<file path="src/rtl/cop_wb_queue.sv">
// Write-back queue between the co-processor result port and the core write-back port.
// Small FIFO of {rd, data} entries with back-pressure, sticky overflow flag and RAW hazard detection.
module cop_wb_queue #(
    parameter int DEPTH = 2,
    parameter int XLEN  = 64
) (
    input  logic            cop_clk,
    input  logic            cop_rst,
    input  logic            cop_valid,
    input  logic [31:0]     cop_insn,
    input  logic            cop_wr,
    input  logic [XLEN-1:0] cop_rd,
    output logic            cop_rdywr,
    output logic            raw_hazard,
    output logic            wb_valid,
    output logic [4:0]      wb_idx,
    output logic [XLEN-1:0] wb_data,
    input  logic            wb_ready,
    output logic            err_ovf
);

    localparam int PW = $clog2(DEPTH);
    localparam int CW = PW + 1;
    localparam logic [CW-1:0] FULL = CW'(DEPTH);

    logic [4:0]      idx_q  [DEPTH];
    logic [XLEN-1:0] data_q [DEPTH];
    logic [DEPTH-1:0] vld_q;
    logic [PW-1:0]   rd_ptr_q;
    logic [PW-1:0]   wr_ptr_q;
    logic [CW-1:0]   count_q;
    logic            err_q;

    logic [4:0] ins_rd;
    logic [4:0] ins_rs1;
    logic [4:0] ins_rs2;
    logic       enq;
    logic       deq;
    logic       raw_hit;

    assign ins_rd  = cop_insn[11:7];
    assign ins_rs1 = cop_insn[19:15];
    assign ins_rs2 = cop_insn[24:20];

    // Handshakes: a result transfers when cop_wr & cop_rdywr, a head entry when
    // wb_valid & wb_ready; both ready/valid flags come from registered state only.
    assign cop_rdywr = (count_q != FULL);
    assign wb_valid  = (count_q != '0);
    assign wb_idx    = wb_valid ? idx_q[rd_ptr_q]  : 5'd0;
    assign wb_data   = wb_valid ? data_q[rd_ptr_q] : '0;
    assign err_ovf   = err_q;

    assign enq = cop_wr & cop_rdywr & (ins_rd != 5'd0);
    assign deq = wb_valid & wb_ready;

    always_ff @(posedge cop_clk) begin
        if (cop_rst) begin
            rd_ptr_q <= '0;
            wr_ptr_q <= '0;
            count_q  <= '0;
            vld_q    <= '0;
            err_q    <= 1'b0;
        end else begin
            if (deq) begin
                vld_q[rd_ptr_q] <= 1'b0;
                rd_ptr_q        <= rd_ptr_q + PW'(1);
            end
            if (enq) begin
                vld_q[wr_ptr_q] <= 1'b1;
                wr_ptr_q        <= wr_ptr_q + PW'(1);
            end
            case ({enq, deq})
                2'b10:   count_q <= count_q + CW'(1);
                2'b01:   count_q <= count_q - CW'(1);
                default: count_q <= count_q;
            endcase
            // A full queue never lets a result through, not even when the head leaves.
            if (cop_wr && !cop_rdywr && (ins_rd != 5'd0)) begin
                err_q <= 1'b1;
            end
        end
    end

    // Payload storage needs no reset: it is only observed through valid entries.
    always_ff @(posedge cop_clk) begin
        if (!cop_rst && enq) begin
            idx_q[wr_ptr_q]  <= ins_rd;
            data_q[wr_ptr_q] <= cop_rd;
        end
    end

    always_comb begin
        raw_hit = 1'b0;
        for (int i = 0; i < DEPTH; i++) begin
            if (vld_q[i] && (idx_q[i] != 5'd0) &&
                ((idx_q[i] == ins_rs1) || (idx_q[i] == ins_rs2))) begin
                raw_hit = 1'b1;
            end
        end
    end

    assign raw_hazard = cop_valid & raw_hit;

endmodule

</file>
<file path="config.mk">
export PLATFORM = asap7
export DESIGN_NAME = cop_wb_queue
export DESIGN_NICKNAME = d
export VERILOG_FILES = /design/src/rtl/cop_wb_queue.sv
export SDC_FILE = /design/constraint.sdc
export NUM_CORES = 1
export LEC_CHECK = 0
export BUFFER_PORTS_ARGS = -buffer_cell BUFx2_ASAP7_75t_R
export CAP_MARGIN = 15
export CORE_MARGIN = 1
export CORE_UTILIZATION = 45
export CORNER = BC
export CTS_CLUSTER_DIAMETER = 40
export CTS_CLUSTER_SIZE = 8
export DETAILED_ROUTE_END_ITERATION = 10
export PLACE_DENSITY = 0.77
export SETUP_SLACK_MARGIN = 30.0
export SLEW_MARGIN = 20
export SYNTH_ARGS = -nofsm -noshare
export SYNTH_HDL_FRONTEND = slang
export SYNTH_SLANG_ARGS = --single-unit
</file>
<file path="constraint.sdc">
# times in ps, capacitances in fF
create_clock -name cop_clk -period 177 [get_ports cop_clk]
set_input_delay 17.7 -clock cop_clk [delete_from_list [all_inputs] [get_ports cop_clk]]
set_output_delay 17.7 -clock cop_clk [all_outputs]
set_load 0.5 [all_outputs]
</file>
After elaboration in Yosys (flattened, before gate mapping)
Memories as Yosys holds them, arrays and structs flattened. A register that Yosys moved wholly into a read port is not among the register bits. Cells that the tools add are included.

Bits in read-only memories: 0. Flip-flop bits (word level): 7. Input port bits: 101. Word-level logic and storage cells: 65. Bits in latches: 0. RAM bits: 138. Memories: 2. Output and inout bits: 73.

Memories: data_q (depth 2, width 64, read ports 1, clocked after memory_dff 1, write ports 1, RTL line 27) `logic [XLEN-1:0] data_q [DEPTH];`; idx_q (depth 2, width 5, read ports 3, clocked after memory_dff 1, write ports 1, RTL line 26) `logic [4:0] idx_q [DEPTH];`.

Add/sub/neg operators: 4. Mux-type cells: 18. Reductions and logical operators: 18. Div/mod/pow operators: 0. Equality and inequality tests: 7. Shifts and indexed selects: 0. Multiply operators: 0. Bitwise logic cells: 7. Order comparisons: 4.

Operators by type and width (count): $mux 64 (1); $eq 5x5->1 (4); $reduce_bool 5->1 (3); $mux 1 (10); $logic_and 1x1->1 (9); $mux 2 (3); $mux 5 (1); $and 1x1->1 (4); $lt 1x2->1 const B (2); $pmux 2 s2 (1); $reduce_bool 2->1 (2); $add 1x1->1 const B (2); $add 2x1->2 const B (1); $and 2x2->2 (1); $demux 1 s1 (2); $eq 2x1->1 const B (1); $eq 2x2->1 const B (1); $ge 1x1->1 const B (2); $logic_not 1->1 (2); $logic_or 1x1->1 (2); $ne 2x2->1 const B (1); $not 2->2 (1); $or 2x2->2 (1); $sub 2x1->2 const B (1).

Logic depth before layout (Yosys ltp)
Gate-level depths: netlist of run 1.

Word-level depth: 10. Mapped depth: 7. Gate-level depth less buffers: 4.

Least setup slack after synthesis of run 1
OpenSTA, ideal clock, no wires.

Path kind: input -> register. Start point: input port cop_insn[11]. End point: memory data_q[1][53]. Arrival: 164.3 ps. Stages: 7. Slack: -2.4 ps. Path buffers: 3. Required time: 161.9 ps. Library setup time: 15.1 ps. Cell sequence: OR5x1 -> OA211x2 -> BUFx6f -> NAND2x2 -> BUFx6f -> BUFx6f -> AO21x1.

Word-level cells in the longest chain between the ends: 5.

Ends and longest elaborated chain: start, declared (RTL line 10) `input logic [31:0] cop_insn,`; $reduce_bool 5->1 (RTL line 53) `assign enq = cop_wr & cop_rdywr & (ins_rd != 5'd0);`; $and 1x1->1 (RTL line 53); $logic_and 1x1->1 (RTL line 86) `if (!cop_rst && enq) begin`; $mux 1 (RTL line 86); $mux 1 (not written as such) (RTL line 88) `data_q[wr_ptr_q] <= cop_rd;`; end, declared (RTL line 27).

Every way passes these cells.

==> results of run 1 <==
logic make-up after synthesis:
family          Yosys count  share of synthesized area [%]
compound gates          288                          29.62
simple gates            165                          14.81
flops                   146                          42.69
buf+inv                 146                          9.342
xor+xnor                 22                          3.538
registers in the layout (all words and copies together) (netlist names), named ones only:
register,flops
idx_q,10
err_ovf,1
data_q,128
rd_ptr_q,1
count_q,2
wr_ptr_q,1
vld_q,2
final cells by class:
type,count,share of cell area [%]
Clock buffer,26,3.101
Clock inverter,6,0.3285
Inverter,79,2.406
Multi-Input combinational cell,477,32.13
Sequential cell,146,28.30
Tap cell,108,2.087
Timing Repair Buffer,485,31.57
Timing Repair inverter,1,0.07729
how the worst max path moves through the flow:
stage | cells past startpoint | slack, ps | start | to
after floorplan | 7 | 0.04 | cop_insn[9] | data_q[1][53]
after global placement | 7 | -13 | cop_insn[9] | data_q[1][53]
after detailed placement | 7 | -15 | cop_insn[9] | data_q[1][48]
after CTS | 5 | -48 | idx_q[0][4] | raw_hazard
after global routing | 5 | -58 | register | wb_data[14]
final | 5 | -51 | register | wb_data[27]
per-layer routing:
layer  part of all wire, %  vias to the layer above  GRT usage (%)
M3                      52                      658          23.67
M5                     4.1                        0          3.387
M2                      34                     4778          22.81
M4                      10                      124          3.201
M6                       0                        0              0
M7                       0                        -              0
M1                       -                     3511              -
layout by cell type (no fill, tap or decap), types with 68 or more instances in the layout:
cell and n:
AND3x1 72, AO21x1 133, AOI21x1 69, BUFx2 318, BUFx3 80, DFFHQNx1 138
INVx1 76, NAND2x1 68, OA211x2 71
per-stage QoR:
step | setup TNS, ps | worst slack (ps) | area [um^2]
global route | -5201 | -57.81 | 150.9
floorplan | 0 | 0.04434 | 100.7
global placement | -1282 | -13.01 | 115.1
finish | -4214 | -51.18 | 150.9
CTS | -3229 | -48.43 | 144.4
detailed placement | -1332 | -14.58 | 115.1
tightest hold or removal path: cells and delay by family:
family	cells	cell delay, ps
AO/OA/AOI/OAI	1	13
buffers and inverters	4	47
power by group:
group | internal [W] | switching (W) | leakage, nW
combinational | 0.000977 | 0.000655 | 75.2
clock | 0.000735 | 0.000515 | 4.69
sequential | 0.00186 | 0.000222 | 23.3
what timing repair did:
item	CTS	global route
endpoints found under the setup margin	213	216
setup buffers	17	13
endpoints found under the hold margin	146	1
cloned	20	17
resized for setup	143	74
hold buffers	209	1
pin swaps	27	130
==> impl_results.md, run 1 <==
* Synthesized instance count at approximately 770
* R2R depth at 9
* Hold WS at ~3.2 ps
* Critical path class: register to output port
* DR DRC count at 0
* Number of cell rows at 54
* R2R Path End: data_q[1][10]
* Fin cells at approximately 1300
* Avg Cell Area, Syn at between 0.1 and 0.15 um^2
* Share of layout cells above drive strength 1 at 52.95%
* Async set-or-reset flop fraction in the synthesized netlist at 0%
* Antenna Cells at 0
* Core Util, Final at 69.70%
* Drt wl/cell at 2.077 um
* Final critical-path required period at roughly 230 ps
* DRT Wirelength at 2758 um
* Clock transition at path regs at around 12 ps
* Max Freq at 4.382 GHz
* Via count at 9071
* 1st-iter DRT viols at 231
* Clock Sinks at between 100 and 150
* Max rail drop VDD at between 10 and 15 mV
* Nets at 1308
* Most numerous cell in the Yosys netlist: DFFHQNx1
* Slew @ Worst Pin at 88.79 ps
* Cell count after placement at approximately 1000
* Reg2reg setup slack at -18 ps
* Die H at 16.89 um
* CTS tree: done
* Warnings from Yosys at 1
* Worst path arrival time at around 210 ps
* Unrepaired setup endpoints after global routing: yes
* Final setup viols at 192
* Core Area at ~220 um^2
* Endpoints failing hold at 0
* Failing checks: negative setup slack
* Post-route ant nets at 0
* M2 wire length at 930 um
* Footprint of the multi-input gates at 48.48 um^2
* Clock Latency Late Sink at 63 ps
* Min-delay worst type: input pin to register
* Max-cap violations at 0
* Reg2reg start: count_q[0]
* WHS Path Cells at 5
* Initial core utilization at 46.06%
* Register area share after synthesis at 42.69%
* Crit path max-delay cell type: DFFHQNx3
* CP max stage delay at 53 ps
* Synth area leaders: DFFHQNx1 (43%), AO21x1 (12%), OA211x2 (8.3%)
* Most frequent cells after synthesis: DFFHQNx1 (146), AO21x1 (133), INVx1 (79)
* Number of global-route vias before repair at 8462
* Crit end category: output port
* M3 WL at 1429 um
* GRT Total Usage at 10.95%
* Seq cells post-synth at 146
* Die area at between 200 and 300 um^2
* Overall power at 0.004967 W
* Synth cell types at 25
* Share of the clock period used by the worst path at 128.9%
* Syn nets at 868
* Routability-driven placement congestion ratio at 0.5501
* Mapped Area at 99.73 um^2
* CP cell instances: BUFx12f -> BUFx6f -> NAND2x1 -> OA211x2 -> BUFx2
* Detail Placement HPWL at 1480 um
* WHS Endpoint: data_q[0][42]
* Area growth syn-to-layout at 51.32%
* Port bufs at 156
* Num ports at 174
* Root Buffer: BUFx4
* Slew HR at 72.25%
* Area leader, netlist: DFFHQNx1
* Max FO, Critical Path at 12
* Die X at 16.89 um
* Critical path buffers and inverters at 3
* Run status: complete, but fails checks
* Crit path max-delay family: flip-flops
* Largest net degree at the start of global routing at 34
* Pins Over Slew Limit at 0
* Top cell type's share of synthesized area at 42.69%
* Worst EP required at ~160 ps
* CP startpoint kind: register
* Global-route wire length before repair at 4032 um
* Max Buffers Root-to-Sink at 2
* DR WL M4 at between 200 and 300 um
* H-tree levels at 4
* TritonCTS buffer count at 17
* Lkg Pwr at 103.1 nW
* Hold_sp: cop_rd[42]
* Via density at approximately 6.8
* Grt total ovfl at 0
* # fillers at between 800 and 900
* Final WS setup at -51.18 ps
* Register Area at around 43 um^2
* Cell Pwr Density at roughly 33000 nW/um^2
* Skew final at 4.653 ps
* Drt first pass iters at 4
* Main synth FF type: DFFHQNx1
No activity file was read; power rests on OpenSTA's default activity.
==> run 2: changes to the inputs <==
--- a/config.mk
+++ b/config.mk
@@ -7,13 +7,15 @@
 export LEC_CHECK = 0
 export BUFFER_PORTS_ARGS = -buffer_cell BUFx2_ASAP7_75t_R
 export CAP_MARGIN = 15
+export CELL_PAD_IN_SITES_DETAIL_PLACEMENT = 0
+export CELL_PAD_IN_SITES_GLOBAL_PLACEMENT = 1
 export CORE_MARGIN = 1
-export CORE_UTILIZATION = 45
+export CORE_UTILIZATION = 39
 export CORNER = BC
 export CTS_CLUSTER_DIAMETER = 40
 export CTS_CLUSTER_SIZE = 8
 export DETAILED_ROUTE_END_ITERATION = 10
-export PLACE_DENSITY = 0.77
+export PLACE_DENSITY = 0.83
 export SETUP_SLACK_MARGIN = 30.0
 export SLEW_MARGIN = 20
 export SYNTH_ARGS = -nofsm -noshare
==> impl_results.md, run 2 (synthesis gave the netlist of run 1 again) <==
* Run status: complete, but fails checks (unchanged)
* Failing checks: negative setup slack (unchanged)
* Fin cells at 1338 (was 1328)
* Die H at 17.99 um (was 16.89 um)
* WHS Path Cells at 5 (unchanged)
* Final WS setup at -52.58 ps (was -51.18 ps)
* H-tree levels at 4 (unchanged)
* Post-route ant nets at 0 (unchanged)
* Clock Latency Late Sink at 62 ps (was 63 ps)
* Worst EP required at 159 ps (about the same)
* M3 GRT Util at 19.50% (was 23.67%)
* Num ports at 174 (unchanged)
* Skew final at 4.100 ps (was 4.653 ps)
* Global-route wire length before repair at 4026 um (was 4032 um)
* Reg2reg start: wr_ptr_q (was count_q[0])
* Cell count after placement at 1025 (was 1019)
* Share of layout cells above drive strength 1 at 56.63% (was 52.95%)
* GR M2 Demand/Resource at 21.57% (was 22.81%)
* Hold WS at 2.223 ps (was 3.166 ps)
* Routability-driven placement congestion ratio at 0.5359 (was 0.5501)
* Final critical-path required period at 229.6 ps (was 228.2 ps)
* Grt total ovfl at 0 (unchanged)
* Initial core utilization at 39.98% (was 46.06%)
* CP startpoint kind: register (unchanged)
* Max rail drop VDD at 11.19 mV (was 11.83 mV)
* Pins Over Slew Limit at 0 (unchanged)
* Most common cell after layout, fill and taps aside: BUFx2 (unchanged)
* Slew HR at 23.76% (was 72.25%)
* Biggest regs: data_q: 128 flops, idx_q: 10 flops (unchanged)
* Grt M4 use at 2.659% (was 3.201%)
* Lkg Pwr at 111.2 nW (was 103.1 nW)
* Endpoints failing hold at 0 (unchanged)
* Port bufs at 156 (unchanged)
* Overall power at 0.005217 W (was 0.004967 W)
* Final setup viols at 213 (was 192)
* Crit end category: output port (unchanged)
* Die X at 17.99 um (was 16.89 um)
* Min-delay worst type: input pin to register (unchanged)
* Core Util, Final at 62.79% (was 69.70%)
* Detail Placement HPWL at 1493 um (was 1480 um)
* Clock transition at path regs at 12 ps (about the same)
* R2R depth at 4 (was 9)
* DR DRC count at 0 (unchanged)
* Area growth syn-to-layout at 57.08% (was 51.32%)
* Antenna Cells at 0 (unchanged)
* Via count at 8932 (was 9071)
* Commonest non-fill, non-tap cells in the layout: BUFx2 (293), DFFHQNx1 (139), AO21x1 (133) (was BUFx2 (318), DFFHQNx1 (138), AO21x1 (133))
* Busiest grt layer: M2 (was M3)
* Die area at 323.6 um^2 (was 285.1 um^2)
* # fillers at 1118 (was 898)
* Largest net degree at the start of global routing at 50 (was 34)
* Share of the clock period used by the worst path at 129.7% (was 128.9%)
* DRT Wirelength at 2693 um (was 2758 um)
* R2R Path End: data_q[0][10] (was data_q[1][10])
* Max FO, Critical Path at 8 (was 12)
* Nets at 1310 (was 1308)
* Setup tns final at -7020 ps (was -4214 ps)
* Max FFs per register at 128 (unchanged)
* Drt first pass iters at 4 (unchanged)
* Unrepaired setup endpoints after global routing: yes (unchanged)
* Max Freq at 4.356 GHz (was 4.382 GHz)
* Drt wl/cell at 2.013 um (was 2.077 um)
* Critical path class: register to output port (unchanged)
* TritonCTS buffer count at 17 (unchanged)
* Worst path arrival time at 212 ps (was 210 ps)
* Root Buffer: BUFx4 (unchanged)
* Slew @ Worst Pin at 244.0 ps (was 88.79 ps)
* 1st-iter DRT viols at 159 (was 231)
* Cell Pwr Density at 33300 nW/um^2 (was 32920 nW/um^2)
* Max Buffers Root-to-Sink at 2 (unchanged)
* Reg with most FFs: data_q (unchanged)
* Clock Sinks at 146 (unchanged)
* GRT Total Usage at 9.510% (was 10.95%)
* Number of cell rows at 58 (was 54)
* Number of global-route vias before repair at 8304 (was 8462)
* Reg2reg setup slack at -49 ps (was -18 ps)
* Via density at 6.676 (was 6.831)
* Max-cap violations at 0 (unchanged)
* Core Area at 249.5 um^2 (was 216.5 um^2)
* CP Capture Point: wb_data[26] (was wb_data[27])
* CTS tree: done (unchanged)
run 2: how the worst min path moves through the flow:
stage / start / to / slack, ps
detailed placement: cop_rst / err_ovf / 32
global route: cop_insn[7] / idx_q[1][0] / 1
global placement: cop_rst / err_ovf / 32
finish: cop_rst / err_ovf / 2
floorplan: cop_rst / err_ovf / 14
CTS: cop_insn[7] / idx_q[1][0] / 0.2
run 2: layout make-up:
class / count / area (um^2) / area share (%)
flip-flops and latches: 146 / 42.69 / 27.25
inverters: 79 / 3.601 / 2.299
clock buffers: 28 / 5.642 / 3.602
well taps: 116 / 3.383 / 2.159
repair buffers: 489 / 50.05 / 31.95
multi-input cells: 476 / 50.99 / 32.55
clock inverters: 4 / 0.2916 / 0.1861
run 2: timing repair:
action,4_1_cts,5_1_grt
endpoints found under the setup margin,213,215
endpoints found under the hold margin,146,0
hold buffers,209,0
gates resized for setup,203,99
pin swaps,61,116
setup buffers,16,18
cloned,18,20
run 2: critical path, stage by stage (launching register included):
cell and delay, ps:
DFFHQNx3 58, BUFx12f 21, BUFx12f 20, NAND2x1 9, OA211x2 21, BUFx3 12
run 2: report_power, final:
part | total (W) | leakage (nW) | internal, W | switching (W)
combinational | 0.00170 | 82.5 | 0.00104 | 0.000661
sequential | 0.00212 | 23.2 | 0.00186 | 0.000252
clock | 0.00140 | 5.52 | 0.000889 | 0.000516
run 2: through the flow:
stage          instance area (um^2)  setup WS, ps
2_1_floorplan                 100.7       0.04434
3_3_place_gp                  115.2        -15.33
3_5_place_dp                  115.2        -15.14
4_1_cts                       147.2        -49.57
5_1_grt                       156.6        -55.52
6_report                      156.6        -52.58
run 2: layer usage:
layer,routed length [um],vias to the layer above
M2,996,4776
M7,0,-
M6,0,0
M3,1337,552
M4,280,90
M5,79,0
M1,-,3514
==> run 3: changes to the inputs <==
--- a/config.mk
+++ b/config.mk
@@ -9,13 +9,14 @@
 export CAP_MARGIN = 15
 export CELL_PAD_IN_SITES_DETAIL_PLACEMENT = 0
 export CELL_PAD_IN_SITES_GLOBAL_PLACEMENT = 1
-export CORE_MARGIN = 1
+export CORE_MARGIN = 0.75
 export CORE_UTILIZATION = 39
 export CORNER = BC
 export CTS_CLUSTER_DIAMETER = 40
 export CTS_CLUSTER_SIZE = 8
 export DETAILED_ROUTE_END_ITERATION = 10
 export PLACE_DENSITY = 0.83
+export REMOVE_ABC_BUFFERS = 1
 export SETUP_SLACK_MARGIN = 30.0
 export SLEW_MARGIN = 20
 export SYNTH_ARGS = -nofsm -noshare
==> impl_results.md, run 3 (synthesis gave the netlist of run 1 again) <==
* Clock Latency Late Sink at 62 ps (about the same)
* Most common cell after layout, fill and taps aside: BUFx2 (unchanged)
* Unrepaired setup endpoints after global routing: yes (unchanged)
* CP startpoint kind: register (unchanged)
* Slew @ Worst Pin at 87.49 ps (was 244.0 ps)
* Antenna Cells at 0 (unchanged)
* Reg2reg start: count_q[0] (was wr_ptr_q)
* Min-delay worst type: input pin to register (unchanged)
* Area post-placement at 116.4 um^2 (was 115.2 um^2)
* Critical path class: register to output port (unchanged)
* Run status: complete, but fails checks (unchanged)
* GRT Total Usage at 10.08% (was 9.510%)
* R2R depth at 8 (was 4)
* Post-route ant nets at 0 (unchanged)
* CP cell instances: BUFx6f -> BUFx6f -> BUFx16f -> NAND2x1 -> OA211x2 -> BUFx2 (was BUFx12f -> BUFx12f -> NAND2x1 -> OA211x2 -> BUFx3)
* WP depth at 6 (was 5)
* Pins Over Slew Limit at 0 (unchanged)
* DR DRC count at 0 (unchanged)
* Skew final at 3.784 ps (was 4.100 ps)
* TritonCTS buffer count at 17 (unchanged)
* Design area at 153.6 um^2 (was 156.6 um^2)
* Lkg Pwr at 106.2 nW (was 111.2 nW)
* Sw Ratio at 27.11% (was 27.38%)
* Clock transition at path regs at 13 ps (was 12 ps)
* Routability-driven placement congestion ratio at 0.5284 (was 0.5359)
* R2R Path End: data_q[1][11] (was data_q[0][10])
* NetSw at 0.001438 W (was 0.001428 W)
* Crit path max-delay family: buffers and inverters (was flip-flops)
* Worst EP required at 159 ps (about the same)
* Root Buffer: BUFx4 (unchanged)
* Power Internal at 0.003866 W (was 0.003788 W)
* Via count at 8834 (was 8932)
* Max Buffers Root-to-Sink at 2 (unchanged)
* Biggest regs: data_q: 128 flops, idx_q: 10 flops (unchanged)
* Commonest non-fill, non-tap cells in the layout: BUFx2 (317), DFFHQNx1 (142), AO21x1 (133) (was BUFx2 (293), DFFHQNx1 (139), AO21x1 (133))
* Num ports at 174 (unchanged)
* H-tree levels at 4 (unchanged)
* Share of the clock period used by the worst path at 130.6% (was 129.7%)
* DRT Wirelength at 2629 um (was 2693 um)
* Clock Sinks at 146 (unchanged)
* Number of global-route vias before repair at 8187 (was 8304)
* Number of cell rows at 59 (was 58)
* Area growth syn-to-layout at 54.02% (was 57.08%)
* Via density at 6.642 (was 6.676)
* Endpoints failing hold at 0 (unchanged)
* Die area at 305.9 um^2 (was 323.6 um^2)
* Global-route wire length before repair at 3942 um (was 4026 um)
* Max rail drop VDD at 11.55 mV (was 11.19 mV)
* Grt total ovfl at 0 (unchanged)
* Crit path max-delay cell type: DFFHQNx3 (unchanged)
* Max Freq at 4.328 GHz (was 4.356 GHz)
* 1st-iter DRT viols at 130 (was 159)
* Max FO, Critical Path at 7 (was 8)
* Cell Pwr Density at 34530 nW/um^2 (was 33300 nW/um^2)
* Max-cap violations at 0 (unchanged)
* Detail Placement HPWL at 1485 um (was 1493 um)
* Drt wl/cell at 1.977 um (was 2.013 um)
* Seq pwr share at 39.4% (was 40.5%)
* Drt first pass iters at 4 (unchanged)
* Port bufs at 156 (unchanged)
* Die X at 17.49 um (was 17.99 um)
* Largest net degree at the start of global routing at 57 (was 50)
* Share of layout cells above drive strength 1 at 53.38% (was 56.63%)
* Max FFs per register at 128 (unchanged)
* Final critical-path required period at 231.1 ps (was 229.6 ps)
* Die H at 17.49 um (was 17.99 um)
* CP max stage delay at 51 ps (was 58 ps)
* Clk pwr share at 30.0% (was 26.9%)
* Slew HR at 72.66% (was 23.76%)
* Critical path buffers and inverters at 4 (was 3)
* Initial core utilization at 39.17% (was 39.98%)
* Reg with most FFs: data_q (unchanged)
* Final setup viols at 209 (was 213)
* Crit end category: output port (unchanged)
* Nets at 1300 (was 1310)
* Setup tns final at -4482 ps (was -7020 ps)
* Worst path arrival time at 213 ps (was 212 ps)
* Most Frequent Cell on Critical Path: BUFx6f (was BUFx12f)
* Core Area at 254.6 um^2 (was 249.5 um^2)
* Reg2reg setup slack at -12 ps (was -49 ps)
* Combinational share of power at 30.5% (was 32.5%)
* CP Capture Point: wb_data[27] (was wb_data[26])
* CTS tree: done (unchanged)
* Final WS setup at -54.07 ps (was -52.58 ps)
* Failing checks: negative setup slack (unchanged)
-- run 3: changes by cell type in the layout (fill, tap and decap cells not counted), sizes merged --
cell / delta
BUF: -13
CKINVDC: +2
INV: +1
-- run 3: worst min path at each step --
| stage | start | end | slack [ps] | cells after the start |
|---|---|---|---|---|
| after floorplan | cop_rst | err_ovf | 14 | 1 |
| after global placement | cop_rst | err_ovf | 32 | 2 |
| after detailed placement | cop_rst | err_ovf | 32 | 2 |
| after CTS | cop_rst | err_ovf | 0.6 | 5 |
| after global routing | cop_insn[8] | idx_q[1][1] | -0.03 | 5 |
| final | cop_rst | err_ovf | 3 | 5 |
-- run 3: timing repair --
| action | in CTS | in global routing |
|---|---|---|
| cloned | 23 | 7 |
| setup endpoints to repair | 213 | 214 |
| resized for setup | 146 | 63 |
| hold endpoints to repair | 146 | 2 |
| setup buffers | 20 | 9 |
| pin swaps | 92 | 82 |
| hold buffers | 211 | 2 |
-- run 3: metal layers --
| metal | up-vias | GRT usage [%] | wire length (um) |
|---|---|---|---|
| M7 | - | 0 | 0 |
| M5 | 0 | 2.183 | 69 |
| M1 | 3494 | - | - |
| M4 | 96 | 2.869 | 257 |
| M2 | 4685 | 22.09 | 970 |
| M3 | 559 | 21.63 | 1332 |
| M6 | 0 | 0 | 0 |
-- run 3: power by group through the flow --
stage / Clock, W / Sequential (W) / Combinational [W]
after detailed placement: 0 / 0.00212 / 0.00128
after floorplan: 0 / 0.00213 / 0.000978
after global routing: 0.00164 / 0.00211 / 0.00169
after global placement: 0 / 0.00212 / 0.00127
after CTS: 0.00160 / 0.00208 / 0.00154
final: 0.00159 / 0.00209 / 0.00162
-- run 3: area by class of cell --
cell class                      count  area [um^2]
Multi-Input combinational cell    476        49.12
Clock buffer                       25        6.094
Clock inverter                      7        1.166
Sequential cell                   146        42.65
Timing Repair Buffer              479        47.53
Tap cell                          118        3.441
Inverter                           79        3.601
Fill cell                        1202        101.0
-- run 3: metrics by stage --
| stage | power (W) | instances | setup WS, ps | util (%) | hold WS, ps |
|---|---|---|---|---|---|
| detailed placement | 0.003405 | 1026 | -13.22 | 45.72 | 32.44 |
| global placement | 0.003391 | 1026 | -12.45 | 45.72 | 32.26 |
| CTS | 0.005219 | 1312 | -52.66 | 58.42 | 0.6045 |
| finish | 0.005304 | 1330 | -54.07 | 60.32 | 3.238 |
| global route | 0.005441 | 1330 | -62.27 | 60.32 | -0.03471 |
| floorplan | 0.003108 | 700 | -273.6 | - | 14.02 |
-- run 3: worst min-delay path, stage by stage --
cell,delay (ps)
BUFx2,10
BUFx2,15
BUFx2,14
NOR2x1,7
BUFx2,12
